--- src/rtl/apb_pkg.sv ---
// Shared APB constants, register indices and FSM encoding.
// Imported by the register slave and its address decoder.
package apb_pkg;

  localparam int APB_DW = 32;
  localparam int APB_AW = 32;
  localparam int APB_SW = APB_DW / 8;

  localparam logic [3:0] REG_ID     = 4'd0;
  localparam logic [3:0] REG_STATUS = 4'd1;

  typedef enum logic [1:0] {
    IDLE = 2'b00,
    WAIT = 2'b01,
    DONE = 2'b10
  } state_e;

endpackage

--- src/rtl/apb_reg_decode.sv ---
// Address and permission check for the register slave.
// Produces the word index, an in-map hit and the transfer error flag.
module apb_reg_decode
  import apb_pkg::*;
#(
  parameter int          ADDR_WIDTH = 32,
  parameter int          NUM_REGS   = 8,
  parameter logic [15:0] PRIV_MASK  = 16'h0
) (
  input  logic [ADDR_WIDTH-1:0] paddr,
  input  logic                  pwrite,
  input  logic [2:0]            pprot,
  output logic [3:0]            idx,
  output logic                  hit,
  output logic                  err
);

  localparam logic [4:0] NREGS = 5'(NUM_REGS);

  logic ro;
  logic priv;
  logic unused_prot;

  assign unused_prot = ^pprot[2:1];

  // Word index, map hit, and write-protection faults.
  always_comb begin
    idx  = paddr[5:2];
    hit  = (paddr[1:0] == 2'b00) &&
           ({1'b0, idx} < NREGS) &&
           (paddr[ADDR_WIDTH-1:6] == '0);
    ro   = (idx == REG_ID) || (idx == REG_STATUS);
    priv = PRIV_MASK[idx] && !pprot[0];
    err  = !hit || (pwrite && (ro || priv));
  end

endmodule

--- src/rtl/apb_reg_slave.sv ---
// APB completer with a small bank of 32-bit control/status registers.
// Wait states, byte strobes, and PSLVERR on bad or forbidden accesses.
module apb_reg_slave
  import apb_pkg::*;
#(
  parameter int                  DATA_WIDTH   = 32,
  parameter int                  ADDR_WIDTH   = 32,
  parameter int                  STROBE_WIDTH = 4,
  parameter int                  NUM_REGS     = 8,
  parameter int                  WAIT_STATES  = 0,
  parameter logic [DATA_WIDTH-1:0] ID_VALUE   = 32'hA9B0_0001,
  parameter logic [15:0]         PRIV_MASK    = 16'h0
) (
  input  logic                           PCLK,
  input  logic                           PRESET,
  input  logic                           PSEL,
  input  logic                           PENABLE,
  input  logic                           PWRITE,
  input  logic [ADDR_WIDTH-1:0]          PADDR,
  input  logic [DATA_WIDTH-1:0]          PWDATA,
  input  logic [STROBE_WIDTH-1:0]        PSTRB,
  input  logic [2:0]                     PPROT,
  input  logic [DATA_WIDTH-1:0]          STATUS_in,
  output logic [DATA_WIDTH-1:0]          PRDATA,
  output logic                           PREADY,
  output logic                           PSLVERR,
  output logic [NUM_REGS*DATA_WIDTH-1:0] REGS_out,
  output logic [NUM_REGS-1:0]            WR_pulse
);

  state_e                  state_q, state_d;
  logic [3:0]              cnt_q, cnt_d;
  logic [3:0]              idx_q, idx_d;
  logic                    wr_q, wr_d;
  logic                    err_q, err_d;
  logic [DATA_WIDTH-1:0]   wdata_q, wdata_d;
  logic [STROBE_WIDTH-1:0] strb_q, strb_d;
  logic [DATA_WIDTH-1:0]   prdata_q, prdata_d;
  logic                    pready_q, pready_d;
  logic                    pslverr_q, pslverr_d;
  logic [NUM_REGS-1:0]     pulse_q, pulse_d;
  logic [DATA_WIDTH-1:0]   regs_q [NUM_REGS];
  logic [DATA_WIDTH-1:0]   regs_d [NUM_REGS];

  logic [3:0]            dec_idx;
  logic                  dec_hit;
  logic                  dec_err;
  logic                  go_done;
  logic [3:0]            t_idx;
  logic                  t_wr;
  logic                  t_err;
  logic [DATA_WIDTH-1:0] rdata;

  apb_reg_decode #(
    .ADDR_WIDTH (ADDR_WIDTH),
    .NUM_REGS   (NUM_REGS),
    .PRIV_MASK  (PRIV_MASK)
  ) u_dec (
    .paddr  (PADDR),
    .pwrite (PWRITE),
    .pprot  (PPROT),
    .idx    (dec_idx),
    .hit    (dec_hit),
    .err    (dec_err)
  );

  // Next-state, completion response and register write commit.
  always_comb begin
    state_d   = state_q;
    cnt_d     = cnt_q;
    idx_d     = idx_q;
    wr_d      = wr_q;
    err_d     = err_q;
    wdata_d   = wdata_q;
    strb_d    = strb_q;
    prdata_d  = '0;
    pready_d  = 1'b0;
    pslverr_d = 1'b0;
    pulse_d   = '0;
    regs_d    = regs_q;
    go_done   = 1'b0;
    t_idx     = idx_q;
    t_wr      = wr_q;
    t_err     = err_q;
    rdata     = '0;

    unique case (state_q)
      IDLE: begin
        if (PSEL && !PENABLE) begin
          idx_d   = dec_idx;
          wr_d    = PWRITE;
          err_d   = dec_err || !dec_hit;
          wdata_d = PWDATA;
          strb_d  = PSTRB;
          cnt_d   = 4'(WAIT_STATES);
          t_idx   = dec_idx;
          t_wr    = PWRITE;
          t_err   = dec_err || !dec_hit;
          if (WAIT_STATES == 0) begin
            state_d = DONE;
            go_done = 1'b1;
          end else begin
            state_d = WAIT;
          end
        end
      end
      WAIT: begin
        if (!PSEL) begin
          state_d = IDLE;
        end else if (cnt_q == 4'd1) begin
          state_d = DONE;
          go_done = 1'b1;
        end else begin
          cnt_d = cnt_q - 4'd1;
        end
      end
      DONE: begin
        state_d = IDLE;
        if (PSEL && PENABLE && wr_q && !err_q) begin
          for (int i = 2; i < NUM_REGS; i++) begin
            if (idx_q == 4'(i)) begin
              for (int b = 0; b < STROBE_WIDTH; b++) begin
                if (strb_q[b]) regs_d[i][8*b +: 8] = wdata_q[8*b +: 8];
              end
              pulse_d[i] = |strb_q;
            end
          end
        end
      end
      default: state_d = IDLE;
    endcase

    if (t_idx == REG_ID) begin
      rdata = ID_VALUE;
    end else if (t_idx == REG_STATUS) begin
      rdata = STATUS_in;
    end else begin
      for (int i = 2; i < NUM_REGS; i++) begin
        if (t_idx == 4'(i)) rdata = regs_q[i];
      end
    end

    if (go_done) begin
      pready_d  = 1'b1;
      pslverr_d = t_err;
      prdata_d  = (t_err || t_wr) ? '0 : rdata;
    end
  end

  // State, latched transfer, registered outputs and register bank.
  always_ff @(posedge PCLK or posedge PRESET) begin
    if (PRESET) begin
      state_q   <= IDLE;
      cnt_q     <= '0;
      idx_q     <= '0;
      wr_q      <= 1'b0;
      err_q     <= 1'b0;
      wdata_q   <= '0;
      strb_q    <= '0;
      prdata_q  <= '0;
      pready_q  <= 1'b0;
      pslverr_q <= 1'b0;
      pulse_q   <= '0;
      for (int i = 0; i < NUM_REGS; i++) regs_q[i] <= '0;
    end else begin
      state_q   <= state_d;
      cnt_q     <= cnt_d;
      idx_q     <= idx_d;
      wr_q      <= wr_d;
      err_q     <= err_d;
      wdata_q   <= wdata_d;
      strb_q    <= strb_d;
      prdata_q  <= prdata_d;
      pready_q  <= pready_d;
      pslverr_q <= pslverr_d;
      pulse_q   <= pulse_d;
      regs_q    <= regs_d;
    end
  end

  assign PRDATA   = prdata_q;
  assign PREADY   = pready_q;
  assign PSLVERR  = pslverr_q;
  assign WR_pulse = pulse_q;

  for (genvar g = 0; g < NUM_REGS; g++) begin : g_out
    assign REGS_out[g*DATA_WIDTH +: DATA_WIDTH] = regs_q[g];
  end

endmodule

--- config.mk ---
export PLATFORM = asap7
export DESIGN_NAME = apb_reg_slave
export DESIGN_NICKNAME = d
export VERILOG_FILES = /design/src/rtl/apb_pkg.sv /design/src/rtl/apb_reg_decode.sv /design/src/rtl/apb_reg_slave.sv
export SDC_FILE = /design/constraint.sdc
export NUM_CORES = 1
export LEC_CHECK = 0
export ABC_AREA = 1
export ABC_CLOCK_PERIOD_IN_PS = 1480
export BUFFER_PORTS_ARGS = -buffer_cell BUFx2_ASAP7_75t_R
export CAP_MARGIN = 0
export CORE_ASPECT_RATIO = 1.5
export CORE_MARGIN = 1
export CORE_UTILIZATION = 49
export CORNER = BC
export CTS_CLUSTER_DIAMETER = 10
export DETAILED_ROUTE_END_ITERATION = 10
export MAX_ROUTING_LAYER = M5
export PLACE_DENSITY = 0.83
export SLEW_MARGIN = 25
export SYNTH_ARGS = -nofsm -noshare
export SYNTH_HDL_FRONTEND = slang
export SYNTH_SLANG_ARGS = --single-unit
--- constraint.sdc ---
# times in ps, capacitances in fF
create_clock -name PCLK -period 1480 [get_ports PCLK]
set_input_delay 74 -clock PCLK [delete_from_list [all_inputs] [get_ports PCLK]]
set_output_delay 74 -clock PCLK [all_outputs]
set_load 0.5 [all_outputs]
Word level (Yosys, flattened, before mapping)
Memories as Yosys holds them, arrays and structs flattened.
Index checks and enable logic that the tools add are counted.
{"block": "totals", "romBits": 16, "mem_count": 1, "out_inout_bits": 298, "reg_bits": 280, "inputBits": 108, "elab_cells": 150}
{"block": "classes", "reduce_logical": 51, "magnitude_cmp": 2, "eq_ne": 21, "add_sub_neg": 1, "mux": 39}
{"name": "(name not given)", "words": 16, "word_bits": 1, "rd": 1, "rd_ports_with_merged_regs": 0, "write_ports": 0, "line_no": "apb_reg_decode.sv:33", "text": "priv = PRIV_MASK[idx] && !pprot[0];"}
{"op": "32-bit two-way mux", "n": 10}
{"op": "4-bit AND reduction", "n": 25}
{"op": "4-bit by 3-bit equality test with 1-bit output (second input constant)", "n": 8}
{"op": "26-bit logical NOT", "n": 1}
{"op": "4-bit two-way mux", "n": 5}
{"op": "4-bit by 2-bit equality test with 1-bit output (second input constant)", "n": 4}
{"op": "1-bit two-way mux", "n": 16}
{"op": "4-bit by 1-bit equality test with 1-bit output (second input constant)", "n": 3}
{"op": "6-bit two-way mux", "n": 2}
{"op": "1-bit logical AND", "n": 8}
{"op": "4-bit logical NOT", "n": 2}
{"op": "4-bit case mux with 2 select lines", "n": 1}
{"op": "2-bit two-way mux", "n": 3}
{"op": "2-bit inequality test (second input constant)", "n": 3}
{"op": "1-bit logical OR", "n": 5}
{"op": "4-bit by 5-bit less-than comparator with 1-bit output (second input constant)", "n": 1}
{"op": "1-bit logical NOT", "n": 4}
{"op": "2-bit logical NOT", "n": 2}
{"op": "4-bit less-than comparator (second input constant)", "n": 1}
{"op": "2-bit case mux with 2 select lines", "n": 1}
{"op": "2-bit AND reduction", "n": 2}
{"op": "4-bit OR reduction", "n": 1}
{"op": "4-bit by 1-bit subtractor with 4-bit output (second input constant)", "n": 1}
{"op": "3-bit inequality test (second input constant)", "n": 1}
{"op": "other kinds (4)", "n": 4}

Longest topological paths before layout
{"block": "logic_depth", "ltp_word": 15, "ltp_mapped": 12, "mapped_depth_nobuf": 9}

Modules after synthesis
Synthesis repeated with hierarchy kept, for this count alone.
{"block": "unflattened", "cells_unflattened": 1560, "hier_area_um2": 213.684}
{"module": "apb_reg_slave", "cells_per_inst": 1524, "area_each_um2": 210.142, "seq_area_each_um2": 104.247, "instances": 1}
{"module": "apb_reg_decode", "cells_per_inst": 36, "area_each_um2": 3.543, "seq_area_each_um2": 0.000, "instances": 1}

Worst setup path after synthesis
No wires, ideal clock.
{"block": "synth_path", "kind": "input to register", "start": "input PENABLE", "end": "register prdata_q[24], in the netlist PRDATA[24]", "stages": 11, "path_slack_ps": 1219.2, "required_time_ps": 1464.3, "arrival_ps": 245.1, "cell_sequence": "BUFx12f > INVx5 > NAND3x2 > BUFx12f > OAI21x1 > NOR2x2 > NAND2x2 > BUFx3 > OAI22x1 > NOR2x1 > AOI21x1"}
{"block": "synth_between", "elab_chain_len": 15, "elab_cells_between_ends": 29, "classes_between": "eq/ne (7); mux (18); reduce/logical (4)"}
{"element": "from (decl)", "line_no": "apb_reg_slave.sv:17", "text": "input logic PENABLE,"}
{"element": "1-bit logical NOT *", "line_no": "apb_reg_slave.sv:89", "text": "if (PSEL && !PENABLE) begin"}
{"element": "1-bit logical AND *", "line_no": "apb_reg_slave.sv:89"}
{"element": "4-bit two-way mux (2 in series)"}
{"element": "4-bit by 2-bit equality test with 1-bit output", "line_no": "apb_reg_slave.sv:139", "text": "if (t_idx == 4'(i)) rdata = regs_q[i];"}
{"element": "32-bit two-way mux (6 in series)", "line_no": "apb_reg_slave.sv:139"}
{"element": "32-bit two-way mux", "line_no": "apb_reg_slave.sv:135", "text": "end else if (t_idx == REG_STATUS) begin"}
{"element": "32-bit two-way mux", "line_no": "apb_reg_slave.sv:133", "text": "if (t_idx == REG_ID) begin"}
{"element": "32-bit two-way mux", "line_no": "apb_reg_slave.sv:146", "text": "prdata_d = (t_err || t_wr) ? '0 : rdata;"}
{"element": "32-bit two-way mux *", "line_no": "apb_reg_slave.sv:143", "text": "if (go_done) begin"}
{"element": "via prdata_d[24]", "line_no": "apb_reg_slave.sv:38", "text": "logic [DATA_WIDTH-1:0] prdata_q, prdata_d;"}
{"element": "to (signal assigned)", "line_no": "apb_reg_slave.sv:173", "text": "prdata_q <= prdata_d;"}
{"element": "to (decl)", "line_no": "apb_reg_slave.sv:38"}
Mark *: on every way through the listed nets, which the timed path passes. The rest lies on a longest branch.
A chain may end at the register's enable or synchronous reset.

Final worst setup path
{"block": "layout_path", "start": "register state_q[1]", "end": "register prdata_q[7], in the netlist PRDATA[7]"}
{"block": "layout_between", "elab_chain_len": 13, "elab_cells_between_ends": 25, "classes_between": "eq/ne (8); mux (14); reduce/logical (3)"}
{"element": "from (decl)", "line_no": "apb_reg_slave.sv:31", "text": "state_e state_q, state_d;"}
{"element": "from (signal assigned)", "line_no": "apb_reg_slave.sv:166", "text": "state_q <= state_d;"}
{"element": "2-bit logical NOT", "line_no": "apb_reg_slave.sv:87", "text": "unique case (state_q)"}
{"element": "4-bit two-way mux"}
{"element": "4-bit by 2-bit equality test with 1-bit output", "line_no": "apb_reg_slave.sv:139"}
{"element": "32-bit two-way mux (6 in series)", "line_no": "apb_reg_slave.sv:139"}
{"element": "32-bit two-way mux", "line_no": "apb_reg_slave.sv:135"}
{"element": "32-bit two-way mux", "line_no": "apb_reg_slave.sv:133"}
{"element": "32-bit two-way mux", "line_no": "apb_reg_slave.sv:146"}
{"element": "32-bit two-way mux *", "line_no": "apb_reg_slave.sv:143"}
{"element": "via prdata_d[7]", "line_no": "apb_reg_slave.sv:38"}
Marks and branches as above.

==> results.yml <==
clock_network:
  clk_pin_slew_worst_paths_ps: 14
  clkSinkCount: 275
  cts_buffers: 15
  cts_setup_buffers: 0
  clock_latency_ps: 64
  root_buffer: "BUFx8"
  cts_tree: "built"
  cts_hold_buf: 0
  cts-resized-gates: 0
  cts_htree_levels: 1
  cts_max_path_buffers: 3
route:
  drt-wirelength-per-cell_um: 2.431
  drt_iter0_drc: 350
  viasPerCell: 6.702
  dr.pass1.iters: 4
  vias: 15420
  drt.antenna.violating_nets: 0
  routed_wirelength_mm: 5.594
  drc: 0
worst_setup_path:
  cp_slowest_cell: "INVx1"
  end_kind: "flip-flop"
  path_cells: "NAND2x2 > OAI21x1 > OAI21x1 > NOR2x2 > NAND2x1 > INVx1 > AO21x1 > NOR2x1 > AOI21x1"
  crit_family: "simple AND/OR/NAND/NOR gates"
  critPathMaxStageDelay_ps: 95
  worstPathArrival_ps: 466
  cp-start-kind: "flip-flop"
  crit_top_cell: "OAI21x1"
  worst-path-buf-inv: 1
  crit_fanout: 20
  critical_path_class: "flip-flop to flip-flop"
  cp.required_ps: 1535
place:
  placed_cell_area_um2: 249.5
  dpl.hpwl_mm: 4.013
  dp.cells: 2273
  port_buffers: 336
  globalplace.congestion: 0.6208
cells_and_area:
  design_area_um2: 256.8
  stdcell_count: 2301
  antennaDiodeCount: 0
  final_cell_mix: "BUFx2 (339), DFFASRHQNx1 (275), TIEHIx1 (275), INVx1 (275), NOR2x1 (211)"
  final_nets: 2212
  layout_commonest_cell: "BUFx2"
  syn2layout_area_growth_pct: 18.47
  register_area_um2: 104.2
  fill_cells: 2208
  final_core_util_pct: 58.48
  final_layout_size_suffix_gt1_share_pct: 18.57
  multi_input_area_um2: 87.58
yosys:
  synth-simple-area-share_pct: 21.27
  yosys.area_share.adder_pct: 0
  yosys_warnings: 1
  synth.distinct_cells: 28
  ys_ff_latch: 275
  syn_area_per_cell_um2: 0.1388
  synth_cells: 1562
  synth-seq-area-share_pct: 48.10
  synth-compound-area-share_pct: 19.14
  netlist_area_um2: 216.7
  synth_comb_area_leader: "simple AND/OR/NAND/NOR gates"
  synth-xor-area-share_pct: 0
timing:
  whs_ps: 9.861
  setup_tns_ps: 0
  min_period_over_period_pct: 27.72
  fin_skew_ps: 6.293
  grt_setup_unrepaired: "false"
  final_max_slew_viol_count: 0
  fin_crit_ps: 410.3
  finalHoldViolCount: 0
  tightest_slew_ps: 226.4
  slew_headroom_pct: 29.25
  setup_viol: 0
  max_freq_mhz: 2438
floorplan:
  die_w_um: 19.17
  die-area_um2: 532.1
  die_y_um: 27.76
  core_area_um2: 439.1
  boundaryPins: 406
  start_util_pct: 49.36
  row_count: 95
power:
  ir_drop_mv: 0.9700
  leakagePower_uw: 0.1177
  power_density_nw_per_um2: 1931
grt:
  grt_use_total_pct: 16.36
  grt_pass1_vias: 14490
  grt_overflow: 0
  grt_max_degree: 134
  grt_pass1_wl_mm: 8.254
job:
  cap_violations: 0
run_status:
  outcome: "completed"
hold_path:
  hold_class: "input pin to asynchronous set/reset pin"
sequential cells by signal, indices dropped and copies added (netlist names):
signal,cells
idx_q,4
WR_pulse,6
err_q,1
state_q,1
wdata_q,32
wr_q,1
PSLVERR,1
PREADY,1
strb_q,4
PRDATA,32
REGS_out,192
power breakdown:
group / switching [uW] / internal, uW
combinational: 62.5 / 29.6
clock: 96.3 / 105
sequential: 23.4 / 179
total: 182 / 314
worst register-to-register path, stage delays in order, from the launching register on:
cell and delay [ps]:
DFFASRHQNx1 76, NAND2x2 39, OAI21x1 14, OAI21x1 15, NOR2x2 26, NAND2x1 68, INVx1 104, AO21x1 45
NOR2x1 9, AOI21x1 8
area by class of cell:
type	instances	area share, %
Clock buffer	23	2.175
Tie cell	341	5.809
Sequential cell	275	40.60
Timing Repair Buffer	345	10.23
Multi-Input combinational cell	848	34.11
Inverter	278	4.776
Clock inverter	1	0.1363
Tap cell	190	2.158
cells in the mapped netlist:
cell type | instances | area, um2
BUFx12f | 4 | 1.050
AOI21x1 | 32 | 3.732
OAI21x1 | 145 | 16.91
NOR2x1 | 211 | 18.46
AND2x2 | 7 | 0.6124
NAND3x1 | 37 | 5.934
AO21x1 | 127 | 11.11
OAI22x1 | 60 | 8.748
NOR3x1 | 7 | 1.123
INVx1 | 277 | 12.12
AOI211x1 | 5 | 0.8748
INVx5 | 1 | 0.1021
BUFx3 | 12 | 1.050
AND3x1 | 6 | 0.5249
DFFASRHQNx1 | 275 | 104.2
TIELOx1 | 1 | 0.04374
NAND2x1 | 185 | 16.18
BUFx2 | 142 | 10.35
TIEHIx1 | 1 | 0.04374
OA21x2 | 1 | 0.1021
NAND2x2 | 6 | 0.8748
AND4x1 | 3 | 0.3062
AND5x1 | 5 | 0.5832
OR3x1 | 2 | 0.1750
OR4x1 | 3 | 0.3062
BUFx6f | 1 | 0.1458
NAND3x2 | 1 | 0.2916
NOR2x2 | 5 | 0.7290
kinds of logic (layout without fill, tap and decap cells):
kind of cell | count (synthesis) | in the layout
AND/OR/NAND/NOR | 478 | 478
flip-flops | 275 | 275
other | 2 | 341
AO/OA/AOI/OAI | 370 | 370
buffers and inverters | 437 | 647
metal layers:
metal / global-route usage, % / routed length [um] / vias up
M1: - / - / 5509
M2: 28.16 / 1902 / 8499
M3: 26.82 / 2804 / 1237
M4: 3.284 / 670 / 176
M5: 2.910 / 216 / 0
M6: - / 0 / 0
M7: - / 0 / -
per-stage QoR:
stage | power, uW | setup slack (ps)
after detailed placement | 297.4 | 1057
after CTS | 495.2 | 1074
after global placement | 296.1 | 1062
final | 495.8 | 1070
after floorplan | 286.0 | 881.7
after global routing | 509.1 | 1052
worst paths after layout:
check	from	endpoint	slack (ps)	cells past startpoint
worst min register to register	err_q$_DFF_PP0_	err_q$_DFF_PP0_	39	1
min in group PCLK	PWDATA[17]	wdata_q[17]$_DFFE_PP0P_	20	2
max in group asynchronous	PRESET	REGS_out[225]$_DFFE_PP0P_	1231	5
worst max register to register	state_q[1]$_DFFE_PP0P_	PRDATA[7]$_DFF_PP0_	1070	9
worst min-delay path	PRESET	REGS_out[169]$_DFFE_PP0P_	10	2
worst max-delay path	state_q[1]$_DFFE_PP0P_	PRDATA[7]$_DFF_PP0_	1070	9
No activity file was read; power rests on OpenSTA's default activity.
